<file path="config.mk">
export PLATFORM = asap7
export DESIGN_NAME = prim_reg_slice
export DESIGN_NICKNAME = d
export VERILOG_FILES = /design/src/rtl/prim_reg_slice.sv
export SDC_FILE = /design/constraint.sdc
export NUM_CORES = 1
export LEC_CHECK = 0
export ABC_AREA = 1
export BUFFER_PORTS_ARGS = -buffer_cell BUFx4_ASAP7_75t_R
export CAP_MARGIN = 10
export CORE_MARGIN = 0.5
export CORE_UTILIZATION = 50
export CORNER = BC
export DETAILED_ROUTE_END_ITERATION = 16
export PLACE_DENSITY = 0.73
export RECOVER_POWER = 25
export SKIP_LAST_GASP = 1
export SLEW_MARGIN = 20
export SYNTH_ARGS = -nofsm -noshare
export SYNTH_HDL_FRONTEND = slang
export SYNTH_SLANG_ARGS = --single-unit
</file>
<file path="constraint.sdc">
# times in ps, capacitances in fF
create_clock -name clk_i -period 523 [get_ports clk_i]
set_input_delay 26.15 -clock clk_i [delete_from_list [all_inputs] [get_ports clk_i]]
set_output_delay 26.15 -clock clk_i [all_outputs]
set_load 10 [all_outputs]
</file>
<file path="src/rtl/prim_reg_slice.sv">
// Two-entry valid/ready register slice (skid buffer).
// Registers both the forward path (valid/data) and the backward path
// (ready) so that neither side sees a combinational path through the
// slice. Full throughput is preserved because the skid entry absorbs
// the one beat that arrives while the consumer stalls, before the
// registered ready reaches the producer.

module prim_reg_slice #(
  parameter int unsigned      Width      = 32,
  parameter logic [Width-1:0] ResetValue = '0
) (
  input  logic             clk_i,
  input  logic             rst_i,
  input  logic             flush_i,
  input  logic             valid_i,
  output logic             ready_o,
  input  logic [Width-1:0] data_i,
  output logic             valid_o,
  input  logic             ready_i,
  output logic [Width-1:0] data_o
);

  // Occupancy: how many of the two registers hold live entries.
  typedef enum logic [1:0] {
    StEmpty = 2'd0,
    StOne   = 2'd1,
    StTwo   = 2'd2
  } state_e;

  state_e           state_q;
  logic [Width-1:0] main_q;
  logic [Width-1:0] skid_q;

  logic inXfer;
  logic outXfer;

  // Handshake outputs are decoded from the state register only, so no
  // input reaches an output combinationally.
  assign valid_o = (state_q != StEmpty);
  assign ready_o = (state_q != StTwo);
  assign data_o  = main_q;

  assign inXfer  = valid_i & ready_o;
  assign outXfer = valid_o & ready_i;

  // Occupancy FSM together with the main and skid data registers.
  // Flush only empties the state; register contents are left alone so
  // data_o keeps showing the last value.
  always_ff @(posedge clk_i) begin
    if (rst_i) begin
      state_q <= StEmpty;
      main_q  <= ResetValue;
      skid_q  <= ResetValue;
    end else if (flush_i) begin
      state_q <= StEmpty;
    end else begin
      case (state_q)
        StEmpty: begin
          if (inXfer) begin
            main_q  <= data_i;
            state_q <= StOne;
          end
        end
        StOne: begin
          if (inXfer && outXfer) begin
            main_q <= data_i;
          end else if (inXfer) begin
            skid_q  <= data_i;
            state_q <= StTwo;
          end else if (outXfer) begin
            state_q <= StEmpty;
          end
        end
        StTwo: begin
          if (outXfer) begin
            main_q  <= skid_q;
            state_q <= StOne;
          end
        end
        default: begin
          state_q <= StEmpty;
        end
      endcase
    end
  end

  // A presented beat must stay presented until the consumer takes it.
  validHoldA : assert property (
    @(posedge clk_i) disable iff (rst_i)
    (valid_o && !ready_i && !flush_i) |=> valid_o
  );

  // Presented data must never be X.
  dataKnownA : assert property (
    @(posedge clk_i) disable iff (rst_i)
    valid_o |-> !$isunknown(data_o)
  );

endmodule

</file>
==> impl_metrics.json, run 1 <==
{
  "vias": 3764,
  "drt-initial-drc-count": 58,
  "place_area_um2": 65.67,
  "synth_nets": 491,
  "portBuffers": 70,
  "max_freq_mhz": 3122,
  "finalSetupTns_ps": 0,
  "ys_warn_count": 1,
  "finalInstanceArea_um2": 67.35,
  "synth.distinct_cells": 22,
  "synth_area_leaders": "DFFHQNx1, AOI21x1, OAI21x1",
  "grt_pass1_wl_um": 1645,
  "num_rows": 40,
  "cts_tree": "built",
  "cts_root_buf": "BUFx4",
  "layout.nets": 539,
  "synth_top_area_share_pct": 32.08,
  "ys_seq_area_share_pct": 32.08,
  "path_class": "reg2reg",
  "viasPerCell": 6.412,
  "grt_overflow": 0,
  "ioPinCount": 71,
  "hold_viol_final": 0,
  "clock_latency_ps": 47,
  "diodes": 0,
  "p_per_area_nw_per_um2": 7266,
  "status": "finished, final reports clean",
  "numCtsBuffers": 9,
  "syn_area_um2": 60.00,
  "drive_gt1_share_pct": 32.15,
  "slew_headroom_pct": 25.91,
  "worstSetupStartpointType": "flip-flop",
  "cp_max_fo": 33,
  "rsz0062_at_grt": "no",
  "ant_nets": 0,
  "final_cell_mix": "INVx1, AOI21x1, DFFHQNx1, OAI21x1, BUFx4",
  "htree_levels": 3,
  "path_common_cell": "NAND2x2",
  "whs_path_depth": 3,
  "path_depth": 7,
  "crit_path_max_incr_delay_ps": 69,
  "coreArea_um2": 117.8,
  "track_usage_pct": 9.110,
  "synth_top_cell_by_area": "DFFHQNx1",
  "crit_family": "simple AND/OR/NAND/NOR gates",
  "cp.required_ps": 563,
  "clock_sinks": 66,
  "slowest_stage": "NOR2x2",
  "start_util_pct": 50.93,
  "dp_cells": 571,
  "drv_cap": 0,
  "setup_viol": 0,
  "period_needed_ps": 320.3,
  "instances_no_fill": 587,
  "hold_class": "in2reg",
  "hold_buffers": 0,
  "synth-seq-cells": 66,
  "grt_pass1_vias": 3602,
  "cp-end-kind": "flip-flop",
  "dieWidth_um": 11.95,
  "first_pass_iters": 3,
  "worstPathCellList": "AND2x4 -> NAND2x2 -> NAND2x2 -> NOR2x2 -> BUFx6f -> NAND2x2 -> AOI21x1",
  "grt_max_degree": 67,
  "ir_drop_v": 0.004047,
  "cp_data_arrival_time_ps": 360,
  "cts_setup_buffers": 0,
  "tightest_slew_ps": 237.1,
  "final.period_utilization_pct": 61.24,
  "reg2regPathDepth": 7,
  "die_y_um": 11.95,
  "wl_um": 984,
  "clkSlewWorstSetupHoldPaths_ps": 19,
  "clockBufferDepth": 2,
  "finClkSkew_ps": 2.719,
  "layout_commonest_cell": "INVx1",
  "crit_buf_inv": 1,
  "hpwl_um": 649.3,
  "syn-instance-count": 454,
  "synth.avg_cell_area_um2": 0.1322,
  "syn_to_final_growth_pct": 12.25,
  "die_area_um2": 142.9,
  "slew_violations": 0,
  "gp_congestion": 0.5047,
  "whs_ps": 2.910,
  "power.leakage_nw": 41.05,
  "p_total_mw": 0.4893,
  "drcViolationCount": 0,
  "wire_per_inst_um": 1.676,
  "post_cts_resize_count": 0
}
==> cells in the mapped netlist (all sizes together) <==
cell / instances
AND3: 1
NAND3: 32
NAND2: 39
AOI21: 66
DFFHQN: 66
AND2: 1
AO21: 34
BUF: 37
INV: 73
NOR2: 37
AND4: 1
AOI211: 1
OAI21: 65
OA211: 1
==> flip-flops by register name (all words and copies together) (netlist names) <==
name,flops
skid_q,32
state_q,2
data_o,32
==> where the power goes <==
group	leakage, nW	switching (mW)	internal (mW)
registers	10.8	0.00276	0.199
logic	28.1	0.0650	0.0324
clock network	2.11	0.0775	0.113
==> path summary, 6_finish.rpt <==
| path | end | startpoint | slack (ps) |
|---|---|---|---|
| setup / recovery | data_o[16]$_SDFFE_PP0P_ | state_q[0]$_SDFFE_PP0P_ | 203 |
| hold / removal | skid_q[26]$_SDFFE_PP0P_ | data_i[26] | 3 |
| setup reg to reg | data_o[16]$_SDFFE_PP0P_ | state_q[0]$_SDFFE_PP0P_ | 203 |
| hold reg to reg | data_o[14]$_SDFFE_PP0P_ | data_o[14]$_SDFFE_PP0P_ | 43 |
==> worst reg2reg max path, delay by kind of cell, from the launching register on <==
| family | cells | stage delay (ps) |
|---|---|---|
| flops | 1 | 60 |
| compound gates | 1 | 8 |
| buf+inv | 1 | 41 |
| simple gates | 5 | 205 |
==> layer usage <==
metal | GRT usage [%] | routed length (µm)
M6 | 0 | 0
M7 | 0 | 0
M3 | 18.18 | 492
M2 | 21.41 | 405
M5 | 2.704 | 27
M4 | 2.161 | 58
==> cell type report <==
class,instances,area (µm²)
Multi-Input combinational cell,278,33.26
Clock buffer,13,2.143
Fill cell,667,50.46
Sequential cell,66,19.25
Clock inverter,3,0.2624
Inverter,73,3.281
Timing Repair Buffer,74,6.823
Tap cell,80,2.333
==> kinds of logic after synthesis <==
| group | share of synthesized area (%) |
|---|---|
| AOI/OAI and AO/OA | 31.64 |
| DFF | 32.08 |
| and+or+nand+nor | 23.79 |
| buffers and inverters | 12.49 |
==> metrics by stage <==
stage / setup WS [ps] / util [%]
6_report: 202.7 / 57.17
5_1_grt: 198.1 / 57.17
4_1_cts: 212.3 / 57.78
3_5_place_dp: 208.5 / 55.74
3_3_place_gp: 213.4 / 55.74
2_1_floorplan: 344.0 / -
Power figures use the tool's default switching activity.
==> inputs of run 2 (changes only) <==
--- a/config.mk
+++ b/config.mk
@@ -12,7 +12,7 @@
 export CORE_UTILIZATION = 50
 export CORNER = BC
 export DETAILED_ROUTE_END_ITERATION = 16
-export PLACE_DENSITY = 0.73
+export PLACE_DENSITY = 0.76
 export RECOVER_POWER = 25
 export SKIP_LAST_GASP = 1
 export SLEW_MARGIN = 20
==> constraint.sdc (replaced) <==
# times in ps, capacitances in fF
create_clock -name clk_i -period 285 [get_ports clk_i]
set_input_delay 14.25 -clock clk_i [delete_from_list [all_inputs] [get_ports clk_i]]
set_output_delay 14.25 -clock clk_i [all_outputs]
set_load 10 [all_outputs]
==> impl_metrics.json, run 2 (synthesized netlist as in run 1, its figures left out) <==
{
  "slew_headroom_pct": 51.42,
  "grt_pass1_wl_um": 1697,
  "final.period_utilization_pct": 88.43,
  "wire_per_inst_um": 1.611,
  "fill_cells": 638,
  "numCtsBuffers": 9,
  "cp_max_fo": 66,
  "drv_cap": 0,
  "worstPathCellList": "INVx3 -> NAND2x2 -> BUFx6f -> BUFx4",
  "grt_overflow": 0,
  "wl_um": 1007,
  "tightest_slew_ps": 155.4,
  "vias": 3970,
  "clock_sinks": 66,
  "cts_setup_buffers": 0,
  "path_class": "reg2out",
  "clockPowerShare_pct": 38.1,
  "p_int_mw": 0.6427,
  "dieWidth_um": 11.95,
  "status": "finished, final reports clean",
  "track_usage_pct": 9.361,
  "grt_max_degree": 67,
  "first_pass_iters": 4,
  "finalSetupTns_ps": 0,
  "switching_share_pct": 28.84,
  "p_per_area_nw_per_um2": 12830,
  "slowest_stage": "DFFHQNx1",
  "drt-initial-drc-count": 41,
  "max_freq_mhz": 3968,
  "syn_to_final_growth_pct": 17.33,
  "final_cell_mix": "INVx1, AOI21x1, DFFHQNx1, OAI21x1, BUFx2",
  "start_util_pct": 50.93,
  "clockBufferDepth": 2,
  "clock_latency_ps": 47,
  "clkSlewWorstSetupHoldPaths_ps": 18,
  "cts_tree": "built",
  "gp_congestion": 0.5161,
  "hold_viol_final": 0,
  "hpwl_um": 680.5,
  "portBuffers": 70,
  "crit_family": "buffers and inverters",
  "htree_levels": 3,
  "pwr-share-seq_pct": 41.0,
  "worstSetupStartpointType": "flip-flop",
  "die_y_um": 11.95,
  "share_comb_of_total_power_pct": 20.9,
  "crit_buf_inv": 3,
  "cts_root_buf": "BUFx4",
  "cp.required_ps": 271,
  "final_util_pct": 59.75,
  "drcViolationCount": 0,
  "viasPerCell": 6.352,
  "period_needed_ps": 252.0,
  "num_rows": 40,
  "cp_data_arrival_time_ps": 238,
  "ant_nets": 0,
  "layout_commonest_cell": "INVx1",
  "die_area_um2": 142.9,
  "slew_violations": 0,
  "instances_no_fill": 625,
  "ioPinCount": 71,
  "layout.nets": 577,
  "crit_path_max_incr_delay_ps": 58,
  "grt_pass1_vias": 3843,
  "power.leakage_nw": 43.41,
  "switchingPower_mw": 0.2606,
  "diodes": 0,
  "dp_slack_ps": 73.51,
  "fin_ws_ps": 32.97,
  "finClkSkew_ps": 2.874,
  "ir_drop_v": 0.006263,
  "drive_gt1_share_pct": 36.88,
  "cp-end-kind": "output pin",
  "setup_viol": 0,
  "dp_cells": 577,
  "rsz0062_at_grt": "no",
  "hold_class": "in2reg",
  "coreArea_um2": 117.8
}
run 2: layout make-up:
class                           count  area, µm²  share of cell area [%]
Multi-Input combinational cell    278      33.26                   47.25
Sequential cell                    66      19.25                   27.34
Timing Repair Buffer              112      9.914                   14.08
Inverter                           73      3.281                   4.660
Tap cell                           80      2.333                   3.314
Clock buffer                       15      2.289                   3.252
Clock inverter                      1    0.07290                  0.1036
run 2: through the flow:
stage               area (µm²)  hold slack (ps)  power (mW)
finish                   70.39            3.367      0.9033
global route             70.39            2.057      0.9230
CTS                      71.12            2.606      0.9126
detailed placement       66.43            42.11      0.5681
global placement         66.43            41.86      0.5668
floorplan                60.00            22.20      0.5273
run 2: final timing paths:
| check | start | to | slack, ps | depth (start not counted) |
|---|---|---|---|---|
| setup reg to reg | state_q[1]$_SDFFE_PP0P_ | skid_q[8]$_SDFFE_PP0P_ | 66 | 8 |
| hold reg to reg | data_o[21]$_SDFFE_PP0P_ | data_o[21]$_SDFFE_PP0P_ | 43 | 3 |
| setup / recovery | state_q[1]$_SDFFE_PP0P_ | ready_o | 33 | 4 |
| hold / removal | data_i[28] | skid_q[28]$_SDFFE_PP0P_ | 3 | 4 |
run 2: power groups by stage:
stage	Sequential (mW)	Clock (mW)	Combinational (mW)
after global routing	0.370	0.357	0.196
after global placement	0.383	0	0.184
after detailed placement	0.383	0	0.185
final	0.370	0.344	0.189
after floorplan	0.383	0	0.145
after CTS	0.370	0.347	0.195
run 2: repair_timing:
action,CTS,global route
endpoints found under the hold margin,32,0
resized for setup,0,0
hold buffers,32,0
run 2: per-layer routing:
metal / wire length [µm] / vias up / GRT usage [%] / share of wire (%)
M1: - / 1631 / - / -
M2: 379 / 2114 / 20.14 / 38
M3: 521 / 176 / 19.96 / 52
M4: 74 / 47 / 2.334 / 7.3
M5: 32 / 2 / 2.971 / 3.2
M6: 0 / 0 / 0 / 0
M7: 0 / - / 0 / 0
run 2: tightest hold or removal path, cell delays in order:
cell	delay, ps
BUFx2	10
BUFx4	18
NAND3x1	13
AOI21x1	7
==> inputs of run 3 (changes only) <==
--- a/config.mk
+++ b/config.mk
@@ -5,14 +5,13 @@
 export SDC_FILE = /design/constraint.sdc
 export NUM_CORES = 1
 export LEC_CHECK = 0
-export ABC_AREA = 1
 export BUFFER_PORTS_ARGS = -buffer_cell BUFx4_ASAP7_75t_R
 export CAP_MARGIN = 10
 export CORE_MARGIN = 0.5
 export CORE_UTILIZATION = 50
 export CORNER = BC
 export DETAILED_ROUTE_END_ITERATION = 16
-export PLACE_DENSITY = 0.76
+export PLACE_DENSITY = 0.77
 export RECOVER_POWER = 25
 export SKIP_LAST_GASP = 1
 export SLEW_MARGIN = 20
==> impl_metrics.json, run 3 <==
{
  "setup_viol": 0,
  "drv_cap": 0,
  "coreArea_um2": 90.83,
  "die_area_um2": 114.6,
  "finClkSkew_ps": 3.564,
  "clock_sinks": 66,
  "slew_headroom_pct": 58.88,
  "p_total_mw": 0.8011,
  "track_usage_pct": 9.943,
  "path_class": "reg2out",
  "whs_ps": 2.392,
  "clock_latency_ps": 46,
  "syn_to_final_growth_pct": 21.28,
  "gp_congestion": 0.5057,
  "clkSlewWorstSetupHoldPaths_ps": 25,
  "wl_um": 894,
  "synthArstFlopShare_pct": 0,
  "p_per_area_nw_per_um2": 14030,
  "wl_m4_um": 94,
  "power.leakage_nw": 36.59,
  "switching_share_pct": 26.99,
  "vias": 3690,
  "grt_pass1_wl_um": 1466,
  "clockBufferDepth": 2,
  "htree_levels": 3,
  "grt_pass1_vias": 3452,
  "num_rows": 35,
  "slew_violations": 0,
  "switchingPower_mw": 0.2162,
  "finalSetupTns_ps": 0,
  "grt_overflow": 0,
  "reg2regPathDepth": 4,
  "grt_max_degree": 99,
  "syn-instance-count": 379,
  "first_pass_iters": 3,
  "viasPerCell": 6.833,
  "die_y_um": 10.70,
  "syn_area_um2": 47.08,
  "synth.avg_cell_area_um2": 0.1242,
  "cp_data_arrival_time_ps": 208,
  "cts_setup_buffers": 0,
  "p_int_mw": 0.5848,
  "rsz0062_at_grt": "no",
  "yosysMostFrequentCell": "OA211x2",
  "layout_commonest_cell": "OA211x2",
  "hold_viol_final": 0,
  "r2r_slack_ps": 64,
  "cts_root_buf": "BUFx2",
  "cp_max_fo": 13,
  "drive_gt1_share_pct": 48.51,
  "synth_top_area_share_pct": 40.88,
  "max_freq_mhz": 4490,
  "drcViolationCount": 0,
  "portBuffers": 70,
  "final.period_utilization_pct": 78.15,
  "place_area_um2": 53.52,
  "synthTopCellsByCount": "OA211x2, INVx1, DFFHQNx1",
  "synth_nets": 416,
  "ant_nets": 0,
  "hold_class": "in2reg",
  "period_needed_ps": 222.7,
  "worstSetupStartpointType": "flip-flop",
  "instances_no_fill": 540,
  "wl_m2_um": 341,
  "start_util_pct": 51.83,
  "wl_m3_um": 424,
  "ys_warn_count": 1,
  "numCtsBuffers": 9,
  "dp_cells": 491,
  "synthFlopType": "DFFHQNx1",
  "synth_top_cell_by_area": "DFFHQNx1",
  "fin_ws_ps": 62.28,
  "diodes": 0,
  "cts_tree": "built",
  "ioPinCount": 71,
  "final_cell_mix": "OA211x2, INVx1, BUFx2, DFFHQNx1, AO21x1",
  "fill_cells": 490,
  "hpwl_um": 549.5,
  "status": "finished, final reports clean",
  "drt-initial-drc-count": 143,
  "dp_slack_ps": 69.43,
  "clockPowerShare_pct": 35.3,
  "cp-end-kind": "output pin",
  "wire_per_inst_um": 1.656,
  "critPathCapture": "ready_o",
  "share_comb_of_total_power_pct": 18.6,
  "rr_endpoint": "skid_q[22]$_SDFFE_PP0P_",
  "cp-startpoint": "state_q[0]$_SDFFE_PP0P_",
  "layout.nets": 502,
  "ys_seq_area_share_pct": 40.88,
  "r2r-start": "state_q[0]$_SDFFE_PP0P_",
  "finalInstanceArea_um2": 57.10,
  "dieWidth_um": 10.70,
  "final_util_pct": 62.86,
  "synth_area_leaders": "DFFHQNx1, OA211x2, AO21x1",
  "cp.required_ps": 271,
  "synth-seq-cells": 66,
  "synth.distinct_cells": 19,
  "pwr-share-seq_pct": 46.1,
  "ir_drop_v": 0.004309,
  "tightest_slew_ps": 131.6
}
==> run 3: cell types whose count changed after synthesis, sizes merged <==
| cell | before | now |
|---|---|---|
| AOI211 | 1 | 0 |
| NAND2 | 39 | 36 |
| OA211 | 1 | 96 |
| NAND3 | 32 | 0 |
| INV | 73 | 69 |
| AO21 | 34 | 65 |
| AOI21 | 66 | 0 |
| NOR2 | 37 | 2 |
| OAI21 | 65 | 2 |
| AO22 | 0 | 1 |
| OA22 | 0 | 1 |
| OR4 | 0 | 1 |
==> run 3: worst min path at each step <==
| stage | startpoint | end | slack, ps | cells past startpoint |
|---|---|---|---|---|
| final | valid_i | state_q[1]$_SDFFE_PP0P_ | 2 | 4 |
| after global routing | valid_i | state_q[1]$_SDFFE_PP0P_ | 0.4 | 4 |
| after CTS | valid_i | state_q[1]$_SDFFE_PP0P_ | 2 | 4 |
| after detailed placement | ready_i | state_q[1]$_SDFFE_PP0P_ | 43 | 3 |
| after global placement | ready_i | state_q[1]$_SDFFE_PP0P_ | 42 | 3 |
| after floorplan | ready_i | state_q[1]$_SDFFE_PP0P_ | 21 | 2 |
==> run 3: kinds of logic after synthesis <==
logic type	count (synthesis)	share of synthesized area [%]
DFF	66	40.88
AOI/OAI and AO/OA	165	36.95
and+or+nand+nor	42	7.990
buffers and inverters	106	14.18
==> run 3: cell type report <==
cell class | instances | area (µm²) | area share, %
multi-input cells | 207 | 21.17 | 37.08
well taps | 70 | 2.041 | 3.575
clock inverters | 2 | 0.1458 | 0.2554
clock buffers | 14 | 1.750 | 3.064
inverters | 69 | 3.018 | 5.286
repair buffers | 112 | 9.725 | 17.03
flip-flops and latches | 66 | 19.25 | 33.71
==> run 3: worst max-delay path, stage by stage (launching register included) <==
cell and delay, ps:
DFFHQNx1 67, NAND2x1 53, BUFx4 40
==> run 3: power groups by stage <==
stage	clock, mW	sequential [mW]	combinational, mW
finish	0.283	0.369	0.149
global route	0.295	0.370	0.155
CTS	0.284	0.369	0.154
detailed placement	0	0.383	0.144
global placement	0	0.383	0.143
floorplan	0	0.382	0.106
==> run 3: routing by layer <==
metal	part of all wire [%]	vias to the layer above	track usage (%)
M1	-	1474	-
M7	0	-	0
M3	47	240	19.29
M5	3.8	0	3.518
M2	38	1925	23.37
M6	0	0	0
M4	11	51	2.455
==> run 3: timing repair <==
item                       CTS  global route
gates resized for setup      0             0
hold endpoints to repair    33             0
setup endpoints to repair    0             0
hold buffers                33             0
